$ cat src/rtl/axis_to_dac_interface.sv
// AXIS 64-bit words -> FIFO -> 32-bit DAC samples, upper half first. Output is registered and runs 1 clock behind RUN.
// tready drops when the FIFO is full. Optional macro AXIS_DAC_TLAST_SYNC_EN aligns playback to frame starts via tlast.
module axis_to_dac_interface #(
  parameter int DATA_WIDTH    = 64,
  parameter int FIFO_DEPTH    = 16,
  parameter int PREFILL_LEVEL = 4
) (
  input  logic                          s_axis_aclk,
  input  logic                          s_axis_aresetn,
  input  logic                          s_axis_tvalid,
  input  logic [DATA_WIDTH-1:0]         s_axis_tdata,
  input  logic                          s_axis_tlast,
  output logic                          s_axis_tready,
  output logic [DATA_WIDTH/2-1:0]       o_dac_data,
  output logic                          o_dac_valid,
  input  logic                          i_con_axisside,
  input  logic                          i_con_dacside,
  output logic                          o_status,
  output logic [$clog2(FIFO_DEPTH):0]   o_fifo_level
);

  localparam int AW = $clog2(FIFO_DEPTH);
  localparam int SW = DATA_WIDTH / 2;
`ifdef AXIS_DAC_TLAST_SYNC_EN
  localparam int FW = DATA_WIDTH + 1;
`else
  localparam int FW = DATA_WIDTH;
`endif
  localparam logic [AW:0] LP_DEPTH   = (AW+1)'(FIFO_DEPTH);
  localparam logic [AW:0] LP_PREFILL = (AW+1)'(PREFILL_LEVEL);

  typedef enum logic [1:0] {
    ST_IDLE,
    ST_PREFILL,
    ST_RUN,
    ST_UNDERRUN
  } state_t;

  logic [FW-1:0]   r_mem [FIFO_DEPTH];
  logic [AW-1:0]   r_wr_ptr;
  logic [AW-1:0]   r_rd_ptr;
  logic [AW:0]     r_level;
  logic            w_full;
  logic            w_empty;
  logic            w_wr;
  logic            w_rd;
  logic [FW-1:0]   w_wr_word;
  logic [FW-1:0]   w_head;

  state_t          r_state;
  state_t          w_state_nxt;
  logic            r_phase;
  logic            w_phase_nxt;
  logic [SW-1:0]   r_hold;
  logic [SW-1:0]   w_hold_nxt;
  logic [SW-1:0]   r_dac_data;
  logic [SW-1:0]   w_data_nxt;
  logic            r_dac_valid;
  logic            w_valid_nxt;
  logic            r_status;
  logic            w_status_nxt;
  logic            w_prefill_ok;

`ifdef AXIS_DAC_TLAST_SYNC_EN
  logic            r_synced;
  logic            w_synced_nxt;
  assign w_wr_word    = {s_axis_tlast, s_axis_tdata};
  assign w_prefill_ok = r_synced && (r_level >= LP_PREFILL);
`else
  logic            w_unused_tlast;
  assign w_unused_tlast = s_axis_tlast;
  assign w_wr_word      = s_axis_tdata;
  assign w_prefill_ok   = (r_level >= LP_PREFILL);
`endif

  assign w_full        = (r_level == LP_DEPTH);
  assign w_empty       = (r_level == '0);
  // Gated by reset so tready is low while held in reset regardless of i_con_axisside.
  assign s_axis_tready = s_axis_aresetn & i_con_axisside & ~w_full;
  assign w_wr          = s_axis_tvalid & s_axis_tready;
  assign w_head        = r_mem[r_rd_ptr];

  assign o_dac_data    = r_dac_data;
  assign o_dac_valid   = r_dac_valid;
  assign o_status      = r_status;
  assign o_fifo_level  = r_level;

  always_ff @(posedge s_axis_aclk) begin
    if (w_wr) r_mem[r_wr_ptr] <= w_wr_word;
  end

  always_ff @(posedge s_axis_aclk or negedge s_axis_aresetn) begin
    if (!s_axis_aresetn) begin
      r_wr_ptr <= '0;
      r_rd_ptr <= '0;
      r_level  <= '0;
    end else begin
      if (w_wr) r_wr_ptr <= r_wr_ptr + 1'b1;
      if (w_rd) r_rd_ptr <= r_rd_ptr + 1'b1;
      case ({w_wr, w_rd})
        2'b10:   r_level <= r_level + 1'b1;
        2'b01:   r_level <= r_level - 1'b1;
        default: r_level <= r_level;
      endcase
    end
  end

  always_ff @(posedge s_axis_aclk or negedge s_axis_aresetn) begin
    if (!s_axis_aresetn) begin
      r_state     <= ST_IDLE;
      r_phase     <= 1'b0;
      r_hold      <= '0;
      r_dac_data  <= '0;
      r_dac_valid <= 1'b0;
      r_status    <= 1'b0;
`ifdef AXIS_DAC_TLAST_SYNC_EN
      r_synced    <= 1'b0;
`endif
    end else begin
      r_state     <= w_state_nxt;
      r_phase     <= w_phase_nxt;
      r_hold      <= w_hold_nxt;
      r_dac_data  <= w_data_nxt;
      r_dac_valid <= w_valid_nxt;
      r_status    <= w_status_nxt;
`ifdef AXIS_DAC_TLAST_SYNC_EN
      r_synced    <= w_synced_nxt;
`endif
    end
  end

  always_comb begin
    w_state_nxt  = r_state;
    w_phase_nxt  = r_phase;
    w_hold_nxt   = r_hold;
    w_data_nxt   = '0;
    w_valid_nxt  = 1'b0;
    w_status_nxt = r_status;
    w_rd         = 1'b0;
`ifdef AXIS_DAC_TLAST_SYNC_EN
    w_synced_nxt = r_synced;
`endif
    case (r_state)
      ST_IDLE: begin
        w_phase_nxt  = 1'b0;
        w_status_nxt = 1'b0;
        if (i_con_dacside) w_state_nxt = ST_PREFILL;
`ifdef AXIS_DAC_TLAST_SYNC_EN
        w_synced_nxt = 1'b0;
`endif
      end
      ST_PREFILL: begin
`ifdef AXIS_DAC_TLAST_SYNC_EN
        // Discard up to and including the next frame end so playback starts on a frame's first word.
        if (!r_synced && !w_empty) begin
          w_rd = 1'b1;
          if (w_head[DATA_WIDTH]) w_synced_nxt = 1'b1;
        end
`endif
        if (!i_con_dacside)    w_state_nxt = ST_IDLE;
        else if (w_prefill_ok) w_state_nxt = ST_RUN;
      end
      ST_RUN: begin
        if (!r_phase) begin
          if (!w_empty) begin
            w_rd        = 1'b1;
            w_data_nxt  = w_head[DATA_WIDTH-1:SW];
            w_hold_nxt  = w_head[SW-1:0];
            w_valid_nxt = 1'b1;
            w_phase_nxt = 1'b1;
          end else begin
            w_state_nxt  = ST_UNDERRUN;
            w_status_nxt = 1'b1;
          end
        end else begin
          w_data_nxt  = r_hold;
          w_valid_nxt = 1'b1;
          w_phase_nxt = 1'b0;
          if (!i_con_dacside) w_state_nxt = ST_IDLE;
        end
      end
      ST_UNDERRUN: begin
        w_state_nxt = ST_PREFILL;
`ifdef AXIS_DAC_TLAST_SYNC_EN
        w_synced_nxt = 1'b0;
`endif
      end
      default: w_state_nxt = ST_IDLE;
    endcase
    if (w_state_nxt == ST_IDLE) w_status_nxt = 1'b0;
  end

endmodule

$ cat config.mk
export PLATFORM = asap7
export DESIGN_NAME = axis_to_dac_interface
export DESIGN_NICKNAME = d
export VERILOG_FILES = /design/src/rtl/axis_to_dac_interface.sv
export SDC_FILE = /design/constraint.sdc
export NUM_CORES = 1
export LEC_CHECK = 0
export ABC_CLOCK_PERIOD_IN_PS = 752
export BUFFER_PORTS_ARGS = -buffer_cell BUFx3_ASAP7_75t_R
export CAP_MARGIN = 30
export CORE_AREA = 1 1 35.8 49.8
export CORNER = WC
export DETAILED_ROUTE_END_ITERATION = 7
export DIE_AREA = 0 0 36.8 50.8
export PLACE_DENSITY = 0.6
export SLEW_MARGIN = 5
export SYNTH_ARGS = -nofsm -noshare
export SYNTH_HDL_FRONTEND = slang
export SYNTH_SLANG_ARGS = --single-unit
$ cat constraint.sdc
# times in ps, capacitances in fF
create_clock -name s_axis_aclk -period 752 [get_ports s_axis_aclk]
set_input_delay 112.8 -clock s_axis_aclk [delete_from_list [all_inputs] [get_ports s_axis_aclk]]
set_output_delay 112.8 -clock s_axis_aclk [all_outputs]
set_load 1 [all_outputs]
; After elaboration in Yosys (flattened, before gate mapping)
; Memories as Yosys holds them, arrays and structs flattened.
; Cells that the tools add are included.
; W data, S select, Z words.
[word_totals]
ff_bits = 82
ramBits = 1024
inputBits = 70
mem_count = 1
[mem_list]
columns = name, depth, width, rd, rd_clocked_by_memory_dff, write_ports, line_no
row1 = r_mem, 16, 64, 1, 0, 1, 39  ; logic [FW-1:0] r_mem [FIFO_DEPTH];
[classes]
eq_ne = 8
muxes = 23
n_reduce_logical = 8
magnitude_cmp = 1
n_bitwise = 6
n_addsub = 4
[ops]
columns = op, n
row1 = $mux W32, 3
row2 = $mux W2, 6
row3 = $mux W1, 10
row4 = $pmux W5 S2, 1
row5 = $add A4 B1 Y4 const B, 2
row6 = $pmux W2 S4, 1
row7 = $eq A2 B2 Y1 const B, 3
row8 = $ne A3 B3 Y1 const B, 2
row9 = $reduce_and A3 Y1, 2
row10 = $add A5 B1 Y5 const B, 1
row11 = $eq A5 B5 Y1 const B, 1
row12 = $ge A5 B3 Y1 const B, 1
row13 = $logic_not A5 Y1, 1
row14 = $sub A5 B1 Y5 const B, 1
row15 = $eq A2 B1 Y1 const B, 2
row16 = $logic_not A2 Y1, 2
row17 = $pmux W1 S2, 2
row18 = $reduce_bool A2 Y1, 2
row19 = $and A1 B1 Y1, 3
row20 = $not A1 Y1, 3
row21 = $reduce_bool A3 Y1, 1

; Longest topological paths before layout
; Gate-level depths: netlist of run 1.
[depth]
word_depth = 7
mapped_depth = 11

; Worst setup path before layout of run 1
; OpenSTA, ideal clock, no wires.
[synth_path]
kind = flip-flop to flip-flop
start = reg r_state[0]
end = reg r_level[4] (netlist: o_fifo_level[4])
period_less_slack_ps = 604.8
path_slack_ps = 147.2
arrival_ps = 570.3
n_path_buf = 2
stages_incl_launch_ff = 12
cell_sequence = DFFASRHQNx1 -> INVx1 -> OR3x1 -> NOR2x1 -> BUFx2 -> BUFx2 -> NAND2x1 -> FAx1 -> INVx1 -> AND3x1 -> AO32x1 -> XNOR2x2
[synth_via]
elab_chain_len = 4
word_cells_on_any_way = 6
classes_between = eq/ne (3) / mux (2) / reduce/logical (1)
[synth_rtl]
columns = item, line_no
row1 = start: declaration, 50  ; state_t r_state;
row2 = start signal: assignment, 120  ; r_state <= w_state_nxt;
row3 = $eq A2 B2 Y1 (*), 143  ; case (r_state)
row4 = $mux W1 (*), 143
row5 = $eq A2 B1 Y1 / $eq A2 B2 Y1 (equally long branches), 100  ; case ({w_wr, w_rd})
row6 = $pmux W5 S2 / $reduce_bool A2 Y1 (equally long branches), --
row7 = end signal: assignment, 101  ; 2'b10: r_level <= r_level + 1'b1;
row8 = end signal: assignment, 102  ; 2'b01: r_level <= r_level - 1'b1;
row9 = end signal: assignment, 103  ; default: r_level <= r_level;
row10 = end: declaration, 42  ; logic [AW:0] r_level;
; Mark *: on every way between the ends. The rest lies on a longest branch, timed or not.
; A chain may end at the register's enable or synchronous reset.

; Final worst setup path of run 1
[layout_path]
start = reg r_level[0] (netlist: o_fifo_level[0])
end = mem r_mem[11][42] in the netlist's numbering
[layout_via]
elab_chain_len = 6
[layout_rtl]
columns = item, line_no
row1 = $eq A5 B5 Y1, 76  ; assign w_full = (r_level == LP_DEPTH);
row2 = $not A1 Y1, 79  ; assign s_axis_tready = s_axis_aresetn & i_con_axisside & ~w_full;
row3 = $and A1 B1 Y1, 79
row4 = $and A1 B1 Y1, 80  ; assign w_wr = s_axis_tvalid & s_axis_tready;
row5 = $mux W1, 89  ; if (w_wr) r_mem[r_wr_ptr] <= w_wr_word;
row6 = $mux W1 (implied by the code), 89
row7 = end: declaration, 39
; Every way passes these cells.

==> reports/results.tsv, run 1 <==
stage	metric	value	unit
job	max_cap viols	0	
detailed_routing	via count	46756	
timing	skew final	14.9	ps
synth	Main synth FF type	DFFHQNx1	
synth	Cells after Synth	5471	
cts	CTS tree	built	
synth	simple-gate portion of the synthesized area	21.4	%
detailed_routing	DR DRC count	0	
critical_path	WP buf/inv	1	
cells_and_area	Finished Layout Cells	5873	
timing	Fin. Hold Viols	0	
global_route	All-Layer GR Usage	10.7	%
cells_and_area	nets	5444	
critical_path	crit end category	flip-flop	
critical_path	CP max-delay cell	AND4x1	
cts	total CTS buffers	58	
timing	Fin Setup TNS	0	ps
critical_path	Crit Path Max Fanout	42	
cts	CTS sink cnt	1106	
synth	post-synthesis adder-cell area fraction	0.0283	%
global_route	grt ovf	0	
status	outcome	finished, final reports clean	
power	static leakage	8720	nW
die	num ports	110	
timing	crit share post-route	87.2	%
critical_path	Max stage delay on crit path	137	ps
cts	htree depth	2	
timing	Fmax	1.52	GHz
die	Starting Density	42.7	%
placement	port bufs	108	
detailed_routing	drt pass-1 iters	6	
timing	Period minus WS final	656	ps
synth	Post-Syn Area per Cell	0.132	sq um
power	pwr dens	8780	nW/um^2
placement	Placed Cells	5761	
critical_path	Critical Path Source Type	flip-flop	
critical_path	crit path DAT	774	ps
synth	register area share after synthesis	45.7	%
synth	Synth Warn #	1	
cts	Clock Path Buffers	3	
die	Die W	36.8	um
critical_path	critical path type	reg2reg	
timing	Final setup violation count	0	
timing	worst slew pin tran	270	ps
cells_and_area	number of diodes	0	
cts	post-cts repair resize count	0	
synth	Post-synth ARST share	7.41	%
cells_and_area	Design Area, Final	752	sq um
power	Pwr Total	6.61	mW
cells_and_area	layout cell share with drive strength beyond 1	21.8	%
die	die extent in y	50.8	um
cells_and_area	synthesis-to-finish area growth	4.31	%
synth	post-synthesis compound-gate area fraction	24.6	%
die	cell row count	180	
critical_path	crit path cell chain	AND4x2 -> NAND2x2 -> AND4x1 -> BUFx5 -> NOR2x1 -> AO21x1	
cells_and_area	commonest non-fill, non-tap cell in the layout	AO21x1	
synth	largest family of logic cells by synthesized area	compound AO/OA/AOI/OAI gates	
detailed_routing	Routed WL	17200	um
cells_and_area	Core Util, Final	44.6	%
critical_path	Crit path required time	870	ps
synth	#FFs+latches synth	1106	
die	core area	1690	sq um
placement	Placer Congestion	0.562	
placement	Cell Area, Placed	719	sq um
critical_path	cell family with most CP delay	simple AND/OR/NAND/NOR gates	
cts	Worst-path clk slew	26	ps
cts	CTS root buffer	BUFx16f	
die	die area	1870	sq um
synth	Syn Std Cell Area	721	sq um
cts	Worst-Skew Late Latency	133	ps
placement	DP HPWL	10500	um
cells_and_area	most frequent cells in the layout	1118 x AO21x1, 1024 x DFFHQNx1, 857 x NOR2x1, 403 x NAND2x1, 325 x INVx1	
global_route	pin count of the biggest net entering global routing	97	
detailed_routing	vias per cell	7.96	
global_route	first-pass GRT wire length	24900	um
timing	RSZ-0062 raised after global routing	no	
detailed_routing	WL/cell	2.93	um
global_route	vias in the first global route	41059	
power	Max VDD drop	2.80	mV
detailed_routing	post-route ant nets	0	
timing	Max-slew headroom	15.8	%
timing	fin. max-slew vios	0	
hold_path	worst hold path type	in2reg	
synth	xor/xnor share of the synthesized area	0.247	%
synth	synth unique cells	42	
detailed_routing	1st-iter DRT viols	1188	
==> flip-flops by register name, indices dropped and copies added (netlist names) <==
signal and cells:
r_mem 1024, o_status 1, o_fifo_level 5, r_state 2
r_hold 32, o_dac_valid 1, r_wr_ptr 4, r_rd_ptr 4
o_dac_data 32, r_phase 1
==> worst paths after layout <==
kind                                                   from                        to  slack [ps]  cells after the start
worst min-delay path                       s_axis_tdata[14]    r_mem[6][14]$_DFFE_PP_          32                      2
worst max-delay path            o_fifo_level[0]$_DFFE_PN0P_   r_mem[11][42]$_DFFE_PP_          96                      6
worst max register to register  o_fifo_level[0]$_DFFE_PN0P_   r_mem[11][42]$_DFFE_PP_          96                      6
worst min register to register      r_mem[14][15]$_DFFE_PP_   r_mem[14][15]$_DFFE_PP_          96                      2
max in group asynchronous                    s_axis_aresetn    r_hold[19]$_DFFE_PN0P_         481                      4
min in group asynchronous                    s_axis_aresetn  o_dac_data[29]$_DFF_PN0_          59                      3
==> synth_stat cells (all sizes together) (2+ instances only) <==
master / instances / area share, %
AND3: 57 / 0.69
AOI21: 33 / 0.53
BUF: 496 / 6.0
AO221: 117 / 2.4
AND4: 21 / 0.30
AOI211: 2 / 0.049
OAI22: 32 / 0.65
OA211: 290 / 4.7
DFFHQN: 1024 / 41
AND2: 281 / 3.4
OR2: 32 / 0.39
AND5: 2 / 0.032
INV: 328 / 2.0
XNOR2: 9 / 0.20
AO21: 1164 / 14
OA21: 146 / 2.1
AO32: 3 / 0.049
NAND2: 405 / 4.9
NAND3: 4 / 0.089
NOR2: 858 / 10
XOR2: 2 / 0.044
OR3: 14 / 0.17
DFFASRHQN: 82 / 4.3
OR4: 65 / 0.92
==> routing by layer <==
layer | vias up | wire [um] | track usage, % | share of wire (%)
M1 | 17961 | - | - | -
M4 | 209 | 1210 | 1.54 | 7.0
M6 | 0 | 0 | 0 | 0
M2 | 26527 | 6730 | 24.7 | 39
M5 | 0 | 456 | 1.96 | 2.7
M3 | 2059 | 8800 | 23.4 | 51
M7 | - | 0 | 0 | 0
==> metrics by stage <==
step | hold slack, ps | worst slack, ps
2_1_floorplan | 84.6 | 147
3_3_place_gp | 95.4 | 135
3_5_place_dp | 94.9 | 131
4_1_cts | 17.6 | 118
5_1_grt | 24.4 | 86.9
6_report | 31.9 | 96.1
==> worst reg2reg max path: cells and delay by family (launching register included) <==
family                 cells  stage delay [ps]
and+or+nand+nor            4              360
DFF                        1              132
buffers and inverters      1              113
AOI/OAI and AO/OA          1               39
==> final cells by class <==
cell class	instances	area, sq um
Timing Repair Buffer	257	24.5
Clock inverter	10	1.04
Multi-Input combinational cell	3540	334
Tie cell	82	3.59
Sequential cell	1106	330
Fill cell	8210	935
Clock buffer	99	31.9
Tap cell	451	13.2
Inverter	328	14.6
==> what timing repair did <==
| action | in CTS | in global routing |
|---|---|---|
| endpoints found under the hold margin | 14 | 0 |
| endpoints found under the setup margin | 0 | 0 |
| setup buffers | 0 | 0 |
| hold buffers | 3 | 0 |
==> report_power, final <==
| part | internal (mW) | switching [mW] |
|---|---|---|
| logic | 1.38 | 1.11 |
| clock network | 0.740 | 0.477 |
| registers | 2.47 | 0.421 |
| total | 4.59 | 2.01 |
==> cells by family (layout without fill, tap and decap cells) <==
kind of cell,after synthesis,in the layout
buffers and inverters,824,694
adder cells (fa/ha/maj),1,1
AND/OR/NAND/NOR,1740,1740
flip-flops,1106,1106
AO/OA/AOI/OAI,1788,1788
other,1,82
XOR/XNOR,11,11
Note: power is estimated with default switching activity, not from simulation.
==> inputs of run 2 (changes only) <==
==> constraint.sdc (replaced) <==
# times in ps, capacitances in fF
create_clock -name s_axis_aclk -period 752 [get_ports s_axis_aclk]
set_input_delay 150.4 -clock s_axis_aclk [delete_from_list [all_inputs] [get_ports s_axis_aclk]]
set_output_delay 150.4 -clock s_axis_aclk [all_outputs]
set_load 1 [all_outputs]
==> reports/results.tsv, run 2 (synthesis results as in run 1) <==
stage	metric	value	unit	change
job	max_cap viols	0		unchanged
detailed_routing	vias per cell	7.99		+0.42%
critical_path	reg-to-reg endpoint	o_dac_data[26]$_DFF_PN0_		
global_route	vias in the first global route	41570		+1.2%
power	static leakage	8730	nW	+0.13%
cells_and_area	Reg with most FFs	r_mem		
cts	post-cts repair resize count	0		unchanged
critical_path	critical path type	reg2reg		
timing	Final setup violation count	0		unchanged
detailed_routing	WL/cell	2.97	um	+1.4%
placement	Cell Area, Placed	719	sq um	unchanged
placement	port bufs	108		unchanged
detailed_routing	via count	46951		+0.42%
critical_path	r2r startpoint	r_rd_ptr[2]$_DFFE_PN0P_		
die	die area	1870	sq um	unchanged
status	outcome	finished, final reports clean		
hold_path	worst hold path type	in2async		
detailed_routing	drt pass-1 iters	4		-2
cells_and_area	most frequent cells in the layout	1118 x AO21x1, 1024 x DFFHQNx1, 857 x NOR2x1, 403 x NAND2x1, 324 x INVx1		
detailed_routing	Routed WL	17400	um	+1.4%
cells_and_area	Design Area, Final	753	sq um	about the same
critical_path	CP max-delay cell	DFFASRHQNx1		
timing	Fmax	1.60	GHz	+4.6%
timing	Fin Setup TNS	0	ps	unchanged
die	Die W	36.8	um	unchanged
critical_path	Crit Path Max Fanout	66		+57%
power	Pwr Total	6.65	mW	+0.65%
timing	RSZ-0062 raised after global routing	no		
cells_and_area	commonest non-fill, non-tap cell in the layout	AO21x1		
cells_and_area	layout cell share with drive strength beyond 1	21.8	%	about the same
critical_path	crit path DAT	739	ps	-35 ps
critical_path	Max stage delay on crit path	109	ps	-28 ps
cts	Worst-path clk slew	30	ps	+4 ps
timing	Period minus WS final	627	ps	-29.0 ps
timing	worst slew pin tran	270	ps	+0.161 ps
power	pwr dens	8840	nW/um^2	+0.58%
cts	CTS sink cnt	1106		unchanged
cts	Clock Path Buffers	3		unchanged
timing	Max-slew headroom	15.7	%	-0.050 points
die	die extent in y	50.8	um	unchanged
detailed_routing	DR DRC count	0		unchanged
critical_path	crit end category	flip-flop		
global_route	All-Layer GR Usage	10.9	%	+0.19 points
cts	total CTS buffers	57		-1.7%
placement	Placer Congestion	0.560		-0.30%
critical_path	crit path cell chain	BUFx3 -> NOR2x1 -> BUFx5 -> OA211x2 -> OR4x1 -> AO221x2		
placement	Post-Place Setup Slack	121	ps	-10.1 ps
timing	worst hold slack	26.0	ps	-5.90 ps
timing	Fin. Hold Viols	0		unchanged
cells_and_area	FILL cells	8174		-0.44%
cts	htree depth	2		unchanged
power	Max VDD drop	4.92	mV	+75%
placement	Placed Cells	5765		+0.069%
global_route	grt ovf	0		unchanged
critical_path	Worst Reg-to-Reg Cells	6		unchanged
placement	DP HPWL	10600	um	+1.0%
critical_path	Critical Path Source Type	flip-flop		
cts	CTS root buffer	BUFx16f		
timing	fin. max-slew vios	0		unchanged
die	cell row count	180		unchanged
timing	crit share post-route	83.4	%	-3.9 points
cts	setup bufs post-CTS	0		unchanged
timing	Final WS setup	125	ps	+29.0 ps
global_route	first-pass GRT wire length	25300	um	+1.6%
cts	CTS tree	built		
cts	# hold bufs at CTS	0		-3
cells_and_area	Core Util, Final	44.6	%	about the same
detailed_routing	1st-iter DRT viols	1164		-2.0%
critical_path	worst reg-to-reg setup slack	125	ps	+29 ps
cells_and_area	synthesis-to-finish area growth	4.39	%	about the same
critical_path	Crit path required time	864	ps	-6 ps
die	num ports	110		unchanged
die	core area	1690	sq um	unchanged
cells_and_area	max FFs per register	1024		unchanged
cells_and_area	nets	5444		unchanged
timing	skew final	17.7	ps	+2.85 ps
global_route	pin count of the biggest net entering global routing	100		+3.1%
die	Starting Density	42.7	%	unchanged
detailed_routing	post-route ant nets	0		unchanged
cells_and_area	Finished Layout Cells	5873		unchanged
cells_and_area	number of diodes	0		unchanged
cts	Worst-Skew Late Latency	135	ps	+3 ps
[run 2: cell types whose count changed in the layout (fill, tap and decap cells not counted), moves of 2 or more]
cell | before | now
INVx3 | 9 | 7
BUFx8 | 4 | 7
BUFx4f | 15 | 7
BUFx10 | 7 | 12
BUFx3 | 135 | 139
BUFx6f | 35 | 29
INVx5 | 0 | 2
BUFx5 | 28 | 30
[run 2: how the worst max path moves through the flow]
stage / cells after the start / endpoint / startpoint / slack, ps
final: 6 / o_dac_data[26]$_DFF_PN0_ / r_rd_ptr[2]$_DFFE_PN0P_ / 125
after global routing: 7 / o_dac_data[8]$_DFF_PN0_ / r_rd_ptr[0]$_DFFE_PN0P_ / 109
after CTS: 4 / s_axis_tready / o_fifo_level[0]$_DFFE_PN0P_ / 125
after detailed placement: 6 / r_mem[11][58]$_DFFE_PP_ / s_axis_aresetn / 121
after global placement: 6 / r_mem[11][60]$_DFFE_PP_ / s_axis_aresetn / 125
after floorplan: 11 / o_fifo_level[4]$_DFFE_PN0P_ / r_state[0]$_DFF_PN0_ / 147
[run 2: worst max-delay path, delay by kind of cell, from the launching register on]
kind            cells  cell delay [ps]
compound gates      2              164
buf+inv             2              189
flops               1              109
simple gates        2              108
[run 2: final cells by class]
type	instances	area [sq um]	share of cell area (%)
Tap cell	451	13.2	1.75
Tie cell	82	3.59	0.476
Timing Repair Buffer	258	24.3	3.22
Inverter	328	14.6	1.93
Clock inverter	10	0.904	0.120
Sequential cell	1106	330	43.8
Multi-Input combinational cell	3540	334	44.3
Clock buffer	98	32.8	4.36
[run 2: metal layers]
layer / part of all wire (%) / track usage, % / routed length, um
M7: 0 / 0 / 0
M6: 0.017 / 0 / 3
M5: 2.2 / 1.77 / 379
M4: 6.8 / 1.76 / 1190
M3: 52 / 24.3 / 9100
M2: 39 / 24.7 / 6750
[run 2: report_power, final]
| group | switching [mW] | total [mW] | internal (mW) | leakage (nW) |
|---|---|---|---|---|
| logic | 1.12 | 2.51 | 1.38 | 4470 |
| registers | 0.423 | 2.89 | 2.47 | 3510 |
| clock network | 0.483 | 1.25 | 0.766 | 738 |
| total | 2.03 | 6.65 | 4.62 | 8730 |
